==> src/rtl/lb2spi_master.sv <==
// Local-bus to SPI mode-0 master bridge: serialises one register write or read per frame
// as {address, mode, strobe byte, data}, MSB first, and returns read data from MISO.
module lb2spi_master #(
  parameter int unsigned ADDR_W  = 8,
  parameter int unsigned DATA_W  = 16,
  parameter int unsigned STRB_W  = DATA_W / 8,
  parameter int unsigned SCK_DIV = 8,
  parameter int unsigned CS_GAP  = 8
) (
  input  logic              clk,
  input  logic              rst,
  input  logic [ADDR_W-1:0] lb_waddr,
  input  logic [DATA_W-1:0] lb_wdata,
  input  logic [STRB_W-1:0] lb_wstrb,
  input  logic              lb_wen,
  output logic              lb_wready,
  input  logic [ADDR_W-1:0] lb_raddr,
  input  logic              lb_ren,
  output logic [DATA_W-1:0] lb_rdata,
  output logic              lb_rvalid,
  output logic              busy,
  output logic              spi_sck,
  output logic              spi_cs_n,
  output logic              spi_mosi,
  input  logic              spi_miso
);

  localparam int unsigned FRAME_W = ADDR_W + 8 + DATA_W;
  localparam int unsigned BIT_W   = $clog2(FRAME_W) + 1;
  localparam int unsigned DIV_MAX = (SCK_DIV > CS_GAP) ? SCK_DIV : CS_GAP;
  localparam int unsigned DIV_W   = $clog2(DIV_MAX + 1);

  typedef enum logic [2:0] {IDLE, SETUP, LO, HI, HOLD, GAP} state_t;

  state_t             state, state_nxt;
  logic [DIV_W-1:0]   div_cnt, div_nxt;
  logic [BIT_W-1:0]   bit_cnt, bit_nxt;
  logic [FRAME_W-1:0] shreg, sh_nxt;
  logic [DATA_W-1:0]  cap, cap_nxt;
  logic               is_wr, wr_nxt;
  logic               cs_nxt, sck_nxt, mosi_nxt, busy_nxt;
  logic               wready_nxt, rvalid_nxt;
  logic [DATA_W-1:0]  rdata_nxt;
  logic [1:0]         miso_sync;
  logic [7:0]         wctrl;
  logic [FRAME_W-1:0] wframe, rframe;
  logic               div_done;

  assign wctrl    = 8'h80 | 8'(lb_wstrb);
  assign wframe   = {lb_waddr, wctrl, lb_wdata};
  assign rframe   = {lb_raddr, 8'h00, {DATA_W{1'b0}}};
  assign div_done = (div_cnt == '0);

  // Next-state and next-output logic
  always_comb begin
    state_nxt  = state;
    div_nxt    = div_cnt;
    bit_nxt    = bit_cnt;
    sh_nxt     = shreg;
    cap_nxt    = cap;
    wr_nxt     = is_wr;
    cs_nxt     = spi_cs_n;
    sck_nxt    = spi_sck;
    mosi_nxt   = spi_mosi;
    busy_nxt   = busy;
    rdata_nxt  = lb_rdata;
    wready_nxt = 1'b0;
    rvalid_nxt = 1'b0;
    if (!div_done) div_nxt = div_cnt - DIV_W'(1);

    unique case (state)
      IDLE: begin
        if (lb_wen || lb_ren) begin
          sh_nxt    = lb_wen ? wframe : rframe;
          wr_nxt    = lb_wen;
          mosi_nxt  = lb_wen ? wframe[FRAME_W-1] : rframe[FRAME_W-1];
          cs_nxt    = 1'b0;
          busy_nxt  = 1'b1;
          div_nxt   = DIV_W'(SCK_DIV - 1);
          bit_nxt   = BIT_W'(FRAME_W - 1);
          state_nxt = SETUP;
        end
      end
      SETUP: begin
        if (div_done) begin
          div_nxt   = DIV_W'(SCK_DIV - 1);
          state_nxt = LO;
        end
      end
      LO: begin
        if (div_done) begin
          sck_nxt   = 1'b1;
          div_nxt   = DIV_W'(SCK_DIV - 1);
          state_nxt = HI;
          // Read data occupies the last DATA_W bits; sample on the rising-edge cycle
          if (!is_wr && (bit_cnt < BIT_W'(DATA_W)))
            cap_nxt = {cap[DATA_W-2:0], miso_sync[1]};
        end
      end
      HI: begin
        if (div_done) begin
          sck_nxt = 1'b0;
          div_nxt = DIV_W'(SCK_DIV - 1);
          if (bit_cnt != '0) begin
            sh_nxt    = {shreg[FRAME_W-2:0], 1'b0};
            mosi_nxt  = shreg[FRAME_W-2];
            bit_nxt   = bit_cnt - BIT_W'(1);
            state_nxt = LO;
          end else begin
            state_nxt = HOLD;
          end
        end
      end
      HOLD: begin
        if (div_done) begin
          cs_nxt   = 1'b1;
          mosi_nxt = 1'b0;
          div_nxt  = DIV_W'(CS_GAP - 1);
          if (is_wr) begin
            wready_nxt = 1'b1;
          end else begin
            rdata_nxt  = cap;
            rvalid_nxt = 1'b1;
          end
          state_nxt = GAP;
        end
      end
      GAP: begin
        if (div_done) begin
          busy_nxt  = 1'b0;
          state_nxt = IDLE;
        end
      end
      default: state_nxt = IDLE;
    endcase
  end

  // State, datapath and output registers
  always_ff @(posedge clk) begin
    if (rst) begin
      state     <= IDLE;
      div_cnt   <= '0;
      bit_cnt   <= '0;
      shreg     <= '0;
      cap       <= '0;
      is_wr     <= 1'b0;
      miso_sync <= '0;
      spi_cs_n  <= 1'b1;
      spi_sck   <= 1'b0;
      spi_mosi  <= 1'b0;
      busy      <= 1'b0;
      lb_wready <= 1'b0;
      lb_rvalid <= 1'b0;
      lb_rdata  <= '0;
    end else begin
      state     <= state_nxt;
      div_cnt   <= div_nxt;
      bit_cnt   <= bit_nxt;
      shreg     <= sh_nxt;
      cap       <= cap_nxt;
      is_wr     <= wr_nxt;
      miso_sync <= {miso_sync[0], spi_miso};
      spi_cs_n  <= cs_nxt;
      spi_sck   <= sck_nxt;
      spi_mosi  <= mosi_nxt;
      busy      <= busy_nxt;
      lb_wready <= wready_nxt;
      lb_rvalid <= rvalid_nxt;
      lb_rdata  <= rdata_nxt;
    end
  end

endmodule

==> config.mk <==
export PLATFORM = asap7
export DESIGN_NAME = lb2spi_master
export DESIGN_NICKNAME = d
export VERILOG_FILES = /design/src/rtl/lb2spi_master.sv
export SDC_FILE = /design/constraint.sdc
export NUM_CORES = 1
export LEC_CHECK = 0
export BUFFER_PORTS_ARGS = -buffer_cell BUFx2_ASAP7_75t_R
export CORE_MARGIN = 1.2
export CORE_UTILIZATION = 39
export CORNER = WC
export CTS_CLUSTER_DIAMETER = 15
export CTS_CLUSTER_SIZE = 25
export DETAILED_ROUTE_END_ITERATION = 10
export PLACE_DENSITY = 0.59
export SKIP_LAST_GASP = 1
export SYNTH_ARGS = -nofsm -noshare
export SYNTH_HDL_FRONTEND = slang
export SYNTH_SLANG_ARGS = --single-unit
export TNS_END_PERCENT = 30
==> constraint.sdc <==
# times in ps, capacitances in fF
create_clock -name clk -period 850 [get_ports clk]
set_clock_uncertainty 5 [all_clocks]
set_input_delay 170 -clock clk [delete_from_list [all_inputs] [get_ports clk]]
set_output_delay 170 -clock clk [all_outputs]
set_load 1 [all_outputs]
==> reports/results.ini, run 1 <==
[run_status]
status = complete, no violations

[die]
die_x_um = 14.98
start_util_pct = 39.65
die_area_sq_um = 224.3
io-pin-count = 61
row_count = 46
fp.dieH_um = 14.98
core-area_sq_um = 155.6

[synthesis]
yosysSeqAreaShare_pct = 40.18
ys_types = 29
synth_warnings = 1
syn_avg_cell_area_sq_um = 0.1269
syn_nets = 525
synth_area_sq_um = 61.69
synth_seq_cells = 85
synthCells = 486

[sta]
fin_crit_sh_pct = 68.66
slew_viol_final = 0
fmax_mhz = 1713
fin_crit_ps = 583.6
worst_pin_slew_ps = 255.1
slew_headroom_pct = 20.29
setup_tns_ps = 0
setup_viol_count_final = 0
hold_viol = 0
rsz0062_at_grt = false

[routing]
drt_first_pass_iters = 4
drcViolationCount = 0
drtAntennaViolNets = 0
route.vias.total = 3875
drt-total-wl_mm = 1.046
via_per_inst = 6.601
post_drt_wl_per_cell_um = 1.782
drt_first_iter_violations = 153

[critical_path]
r2r-start = state[2]
critPathRequiredTime_ps = 930
critPathLaunchType = register
crit_path_max_fanout = 30
timing.rr.end = bit_cnt[1]
critPathCaptureType = register
arrival_ps = 664
rrSetupSlack_ps = 266
r2r_cells = 6
worstSetupPathType = register to register

[cells_and_area]
final_layout_size_suffix_gt1_share_pct = 35.96
n_antenna_cell = 0
fin_area_sq_um = 65.36
nNetsFinal = 531
area_growth_syn_to_layout_pct = 5.956

[global_routing]
grt_pass1_vias = 3774
grt_pass1_wl_mm = 1.741
track_usage_pct = 5.864
grt_overflow_total = 0
grt_max_degree = 42

[hold_path]
min_to = miso_sync[1]
whs_path_depth = 1
min-delay-start = miso_sync[0]
hp-class = register to register

[power]
switching_share_pct = 27.78
pwr-share-seq_pct = 52.0
switching_power_uw = 60.32
peakVddDrop_mv = 0.8093
power_density_mw_per_mm2 = 3322
power_frac_clock_pct = 25.8
leakagePower_nw = 753.6
pwr-share-comb_pct = 22.2
p_int_uw = 156.0
total_power_uw = 217.1

[cts]
clk_path_buf_depth = 2
cts_buffers = 9
hold_buffers = 0
cts_setup_buffers = 0
cts_tree = built
cts.sinks = 85
clock_latency_ps = 93
htreeDepth = 3
clockRootBuffer = BUFx4
clk_pin_slew_worst_paths_ps = 37
cts_resized = 0

[placement]
placed_area_sq_um = 63.73
hpwl_um = 697.6
port_buffers = 60
gp_congestion = 0.5221

[run]
drv_cap = 0

through the flow:
step	setup slack (ps)	hold WS (ps)	instances	util, %
after floorplan	416.4	66.70	486	-
after global placement	263.4	67.16	573	40.96
after detailed placement	257.8	67.02	573	40.96
after CTS	268.6	63.21	587	42.01
after global routing	235.0	65.17	587	42.01
final	266.4	63.53	587	42.01
per-layer routing:
layer	vias to the layer above	global-route usage, %	routed length, um
M7	-	0	0
M6	0	0	0
M5	0	1.688	29
M4	36	2.960	95
M3	166	11.40	488
M2	2039	12.59	432
M1	1634	-	-
power groups by stage:
stage | clock network [mW] | registers [mW] | logic [mW]
2_1_floorplan | 0 | 0.115 | 0.0462
3_3_place_gp | 0 | 0.116 | 0.0482
3_5_place_dp | 0 | 0.116 | 0.0485
4_1_cts | 0.0574 | 0.113 | 0.0487
5_1_grt | 0.0600 | 0.113 | 0.0514
6_report | 0.0560 | 0.113 | 0.0483
how the worst max path moves through the flow:
stage	startpoint	endpoint	slack, ps	depth (start not counted)
final	state[2]	bit_cnt[1]	266	6
after global routing	state[2]	bit_cnt[1]	235	6
after CTS	state[2]	bit_cnt[1]	269	6
after detailed placement	lb_wen	bit_cnt[1]	258	6
after global placement	lb_wen	bit_cnt[0]	263	6
after floorplan	div_cnt[0]	cap[14]	416	8
cells in the final DEF, fill, tap and decap left out, types with 16 or more instances in the layout:
master | Yosys | final
AO21x1 | 31 | 30
AND2x2 | 16 | 16
AOI211x1 | 29 | 29
NAND2x1 | 37 | 37
OR3x1 | 23 | 23
INVx1 | 71 | 70
OA211x2 | 61 | 61
BUFx2 | 61 | 66
DFFHQNx1 | 85 | 85
critical path, stage by stage (launching register included):
cell and delay [ps]:
DFFHQNx1 149, AND3x4 74, OAI21x1 46, AOI21x1 128, BUFx2 90, AND4x1 56, AOI211x1 19
cell usage after synthesis:
cell,instances,area (sq um)
AOI22x1,1,0.1458
AOI221x1,1,0.2041
OAI21x1,3,0.3499
NOR2x1,6,0.5249
XOR2x2,1,0.1604
AND4x1,5,0.5103
AO21x1,31,2.712
AOI21x1,9,1.050
NAND3x1,1,0.1604
AO32x1,1,0.1166
AND5x1,2,0.2333
AND3x1,8,0.6998
AO221x1,1,0.1458
BUFx3,7,0.6124
AND3x4,1,0.2041
AND4x2,2,0.2333
OR4x1,4,0.4082
NAND2x1,37,3.237
DFFHQNx1,85,24.79
BUFx2,61,4.447
OR3x1,23,2.012
AND2x2,16,1.400
OA211x2,61,7.115
AOI211x1,29,5.074
NOR3x1,1,0.1604
OR2x2,6,0.5249
OA21x2,9,0.9185
INVx1,71,3.106
BUFx6f,3,0.4374
final cells by class:
cell class                 instances  area, sq um
clock buffer                      14        1.633
fill                             777        90.24
inverter                          71        3.120
multi-input combinational        259        28.31
sequential                        85        24.79
tap                               92        2.683
timing repair buffer              66        4.826
sequential cells by signal, indices dropped and copies added (netlist names):
name       cells
spi_mosi       1
lb_wready      1
spi_sck        1
div_cnt        4
lb_rvalid      1
cap           16
busy           1
is_wr          1
bit_cnt        6
miso_sync      2
shreg         31
state          3
lb_rdata      16
spi_cs_n       1
cells by family after synthesis:
logic type,share of synthesized area [%]
compound gates,28.91
simple gates,16.71
flops,40.18
buf+inv,13.94
xor+xnor,0.2600
Note: power is estimated with default switching activity, not from simulation.
==> run 2: changes to the inputs <==
--- a/config.mk
+++ b/config.mk
@@ -5,6 +5,7 @@
 export SDC_FILE = /design/constraint.sdc
 export NUM_CORES = 1
 export LEC_CHECK = 0
+export ABC_AREA = 1
 export BUFFER_PORTS_ARGS = -buffer_cell BUFx2_ASAP7_75t_R
 export CORE_MARGIN = 1.2
 export CORE_UTILIZATION = 39
@@ -12,7 +13,7 @@
 export CTS_CLUSTER_DIAMETER = 15
 export CTS_CLUSTER_SIZE = 25
 export DETAILED_ROUTE_END_ITERATION = 10
-export PLACE_DENSITY = 0.59
+export PLACE_DENSITY = 0.61
 export SKIP_LAST_GASP = 1
 export SYNTH_ARGS = -nofsm -noshare
 export SYNTH_HDL_FRONTEND = slang
==> constraint.sdc (replaced) <==
# times in ps, capacitances in fF
create_clock -name clk -period 485 [get_ports clk]
set_clock_uncertainty 5 [all_clocks]
set_input_delay 97 -clock clk [delete_from_list [all_inputs] [get_ports clk]]
set_output_delay 97 -clock clk [all_outputs]
set_load 1 [all_outputs]
==> run 2 against run 1 <==
Worst hold slack lost 40 ps. Combinational power grew to 3.4 times the previous value. Non-clock buffer count grew 14. Critical path depth grew 1. Cell area grew 15%. Power grew 130%. Flip-flop and latch count is the same. Setup slack lost 240 ps.
==> reports/results.ini, run 2 <==
[global_routing]
grt_pass1_vias = 4003  ; +6.1%
track_usage_pct = 5.585  ; -0.28 points
grt_overflow_total = 0  ; unchanged
grt_max_degree = 45  ; +7.1%
grt_pass1_wl_mm = 1.799  ; +3.3%

[placement]
gp_congestion = 0.5200  ; -0.40%
dpl.cell_count = 653  ; +14%
port_buffers = 60  ; unchanged
hpwl_um = 768.9  ; +10%

[cts]
hold_buffers = 0  ; unchanged
htreeDepth = 3  ; unchanged
clockRootBuffer = BUFx4
cts_buffers = 9  ; unchanged
clk_pin_slew_worst_paths_ps = 41  ; +4 ps
clk_path_buf_depth = 2  ; unchanged
cts_tree = built
cts_setup_buffers = 0  ; unchanged
clock_latency_ps = 95  ; +2 ps
cts.sinks = 85  ; unchanged
cts_resized = 0  ; unchanged

[hold_path]
hp-class = input pin to register

[synthesis]
yosysSeqAreaShare_pct = 36.77  ; -3.4 points
ys.flop_type = DFFHQNx1
ys_top_cells_by_area = DFFHQNx1 (37%), OAI21x1 (9.0%), NOR2x2 (7.4%), AOI21x1 (7.1%), OA21x2 (5.8%)
synth_top_area_share_pct = 36.77  ; -3.4 points
synth_area_sq_um = 67.40  ; +9.3%
synth_top_area_cell = DFFHQNx1
ys_types = 33  ; +14%
yosysMostFrequentCell = DFFHQNx1
syn_avg_cell_area_sq_um = 0.1319  ; +3.9%
synthCells = 511  ; +5.1%
ys_async_sr_fraction_pct = 0  ; unchanged
syn_nets = 550  ; +4.8%
synth_warnings = 1  ; unchanged
synth_common_cells = DFFHQNx1 (85), INVx1 (68), OAI21x1 (52)
synth_seq_cells = 85  ; unchanged

[die]
die_area_sq_um = 241.7  ; +7.8%
core-area_sq_um = 169.4  ; +8.8%
start_util_pct = 39.80  ; +0.15 points
io-pin-count = 61  ; unchanged
fp.dieH_um = 15.55  ; +3.8%
row_count = 48  ; +4.3%
die_x_um = 15.55  ; +3.8%

[cells_and_area]
largest_reg_flops = 31  ; unchanged
top_register = shreg
n_antenna_cell = 0  ; unchanged
final_core_utilization_pct = 44.22  ; +2.2 points
most-common-layout-cells = DFFHQNx1 (85), BUFx2 (73), INVx1 (67)
fillers = 864  ; +11%
nNetsFinal = 607  ; +14%
stdcell_count = 669  ; +14%
reg.largest.list = shreg (31), cap (16), lb_rdata (16)
area_growth_syn_to_layout_pct = 11.12
final_layout_size_suffix_gt1_share_pct = 38.92  ; +3.0 points
final_common_cell = DFFHQNx1

[power]
leakagePower_nw = 884.8  ; +17%
total_power_uw = 489.6  ; +130%
power_density_mw_per_mm2 = 6537  ; +97%
peakVddDrop_mv = 2.363  ; +190%

[sta]
rsz0062_at_grt = true
fin_crit_ps = 463.3  ; -120.3 ps
slew_viol_final = 0  ; unchanged
slew_headroom_pct = 42.84  ; +23 points
fin_crit_sh_pct = 95.53  ; +27 points
hold_viol = 0  ; unchanged
setup_tns_ps = 0  ; unchanged
setup_viol_count_final = 0  ; unchanged
worst_pin_slew_ps = 182.9  ; -72.14 ps
fmax_mhz = 2158  ; +26%

[routing]
via_per_inst = 6.051  ; -8.3%
route.vias.total = 4048  ; +4.5%
dr_wl_m3_um = 471  ; -3.5%
post_drt_wl_per_cell_um = 1.552  ; -13%
drt-m2-wl_um = 454  ; +5.1%
drtAntennaViolNets = 0  ; unchanged
drt_first_iter_violations = 88  ; -42%
routed-wl-m4_um = 82  ; -14%
drcViolationCount = 0  ; unchanged
drt_first_pass_iters = 4  ; unchanged
drt-total-wl_mm = 1.038  ; -0.76%

[critical_path]
worstSetupPathType = register to register
critPathRequiredTime_ps = 573  ; -358 ps
crit_chain = INVx5, NOR2x1, NAND2x1, BUFx2, OAI22x1, OAI21x1, NOR2x2
critPathLaunchType = register
crit_path_max_fanout = 20  ; -33%
critPathCaptureType = register
slowest_stage = BUFx2
cpPeakStageDelay_ps = 118  ; -32 ps
arrival_ps = 551  ; -113 ps

[run]
drv_cap = 0  ; unchanged

[run_status]
status = complete, no violations

run 2: changes by cell type in the layout (fill, tap and decap cells not counted), sizes merged, moves of 5 or more:
cell and change:
OR3 -19, BUF +12, OA21 +29, AND2 +27, AO21 -22, OA211 -60, OAI22 +17, OR2 -5
AOI21 +32, AOI211 -28, AND3 -5, OAI21 +49, NOR2 +55, AND4 -6
run 2: path summary, 6_finish.rpt:
kind	from	to	slack (ps)	cells past startpoint
max	state[2]	shreg[14]	22	7
min	spi_miso	miso_sync[0]	23	2
max reg2reg	state[2]	shreg[14]	22	7
min reg2reg	miso_sync[0]	miso_sync[1]	67	1
run 2: cell type report:
type	instances	area, sq um	area share, %
multi-input cells	322	35.81	47.81
flip-flops and latches	85	24.79	33.09
repair buffers	80	6.197	8.273
inverters	70	3.208	4.283
well taps	96	2.799	3.738
clock buffers	12	1.677	2.239
clock inverters	4	0.4228	0.5645
run 2: power by group:
group | internal, mW | switching, mW | total (mW)
sequential | 0.195 | 0.0148 | 0.210
combinational | 0.0717 | 0.0904 | 0.163
clock | 0.0565 | 0.0601 | 0.117
total | 0.323 | 0.165 | 0.490
run 2: logic make-up after synthesis:
family / Yosys count / share of synthesized area, %
compound gates: 162 / 27.75
simple gates: 159 / 25.05
flops: 85 / 36.77
buf+inv: 104 / 10.19
xor+xnor: 1 / 0.2379
run 2: through the flow:
step | worst slack [ps] | cell area (sq um) | hold slack, ps
CTS | 20.44 | 74.84 | 18.32
global route | -2.213 | 74.90 | 13.53
global placement | 31.42 | 72.74 | 66.99
floorplan | 65.52 | 67.40 | 66.70
finish | 21.69 | 74.90 | 23.21
detailed placement | 27.68 | 72.74 | 67.99
run 2: layer usage:
layer | part of all wire [%] | global-route usage [%]
M7 | 0 | 0
M6 | 0 | 0
M5 | 2.9 | 1.761
M4 | 7.9 | 2.465
M3 | 45 | 10.18
M2 | 44 | 12.98
run 2: critical path: cells and delay by family, from the launching register on:
kind                   cells  cell delay, ps
flip-flops                 1             105
AND/OR/NAND/NOR            3             109
AO/OA/AOI/OAI              2              84
buffers and inverters      2             150
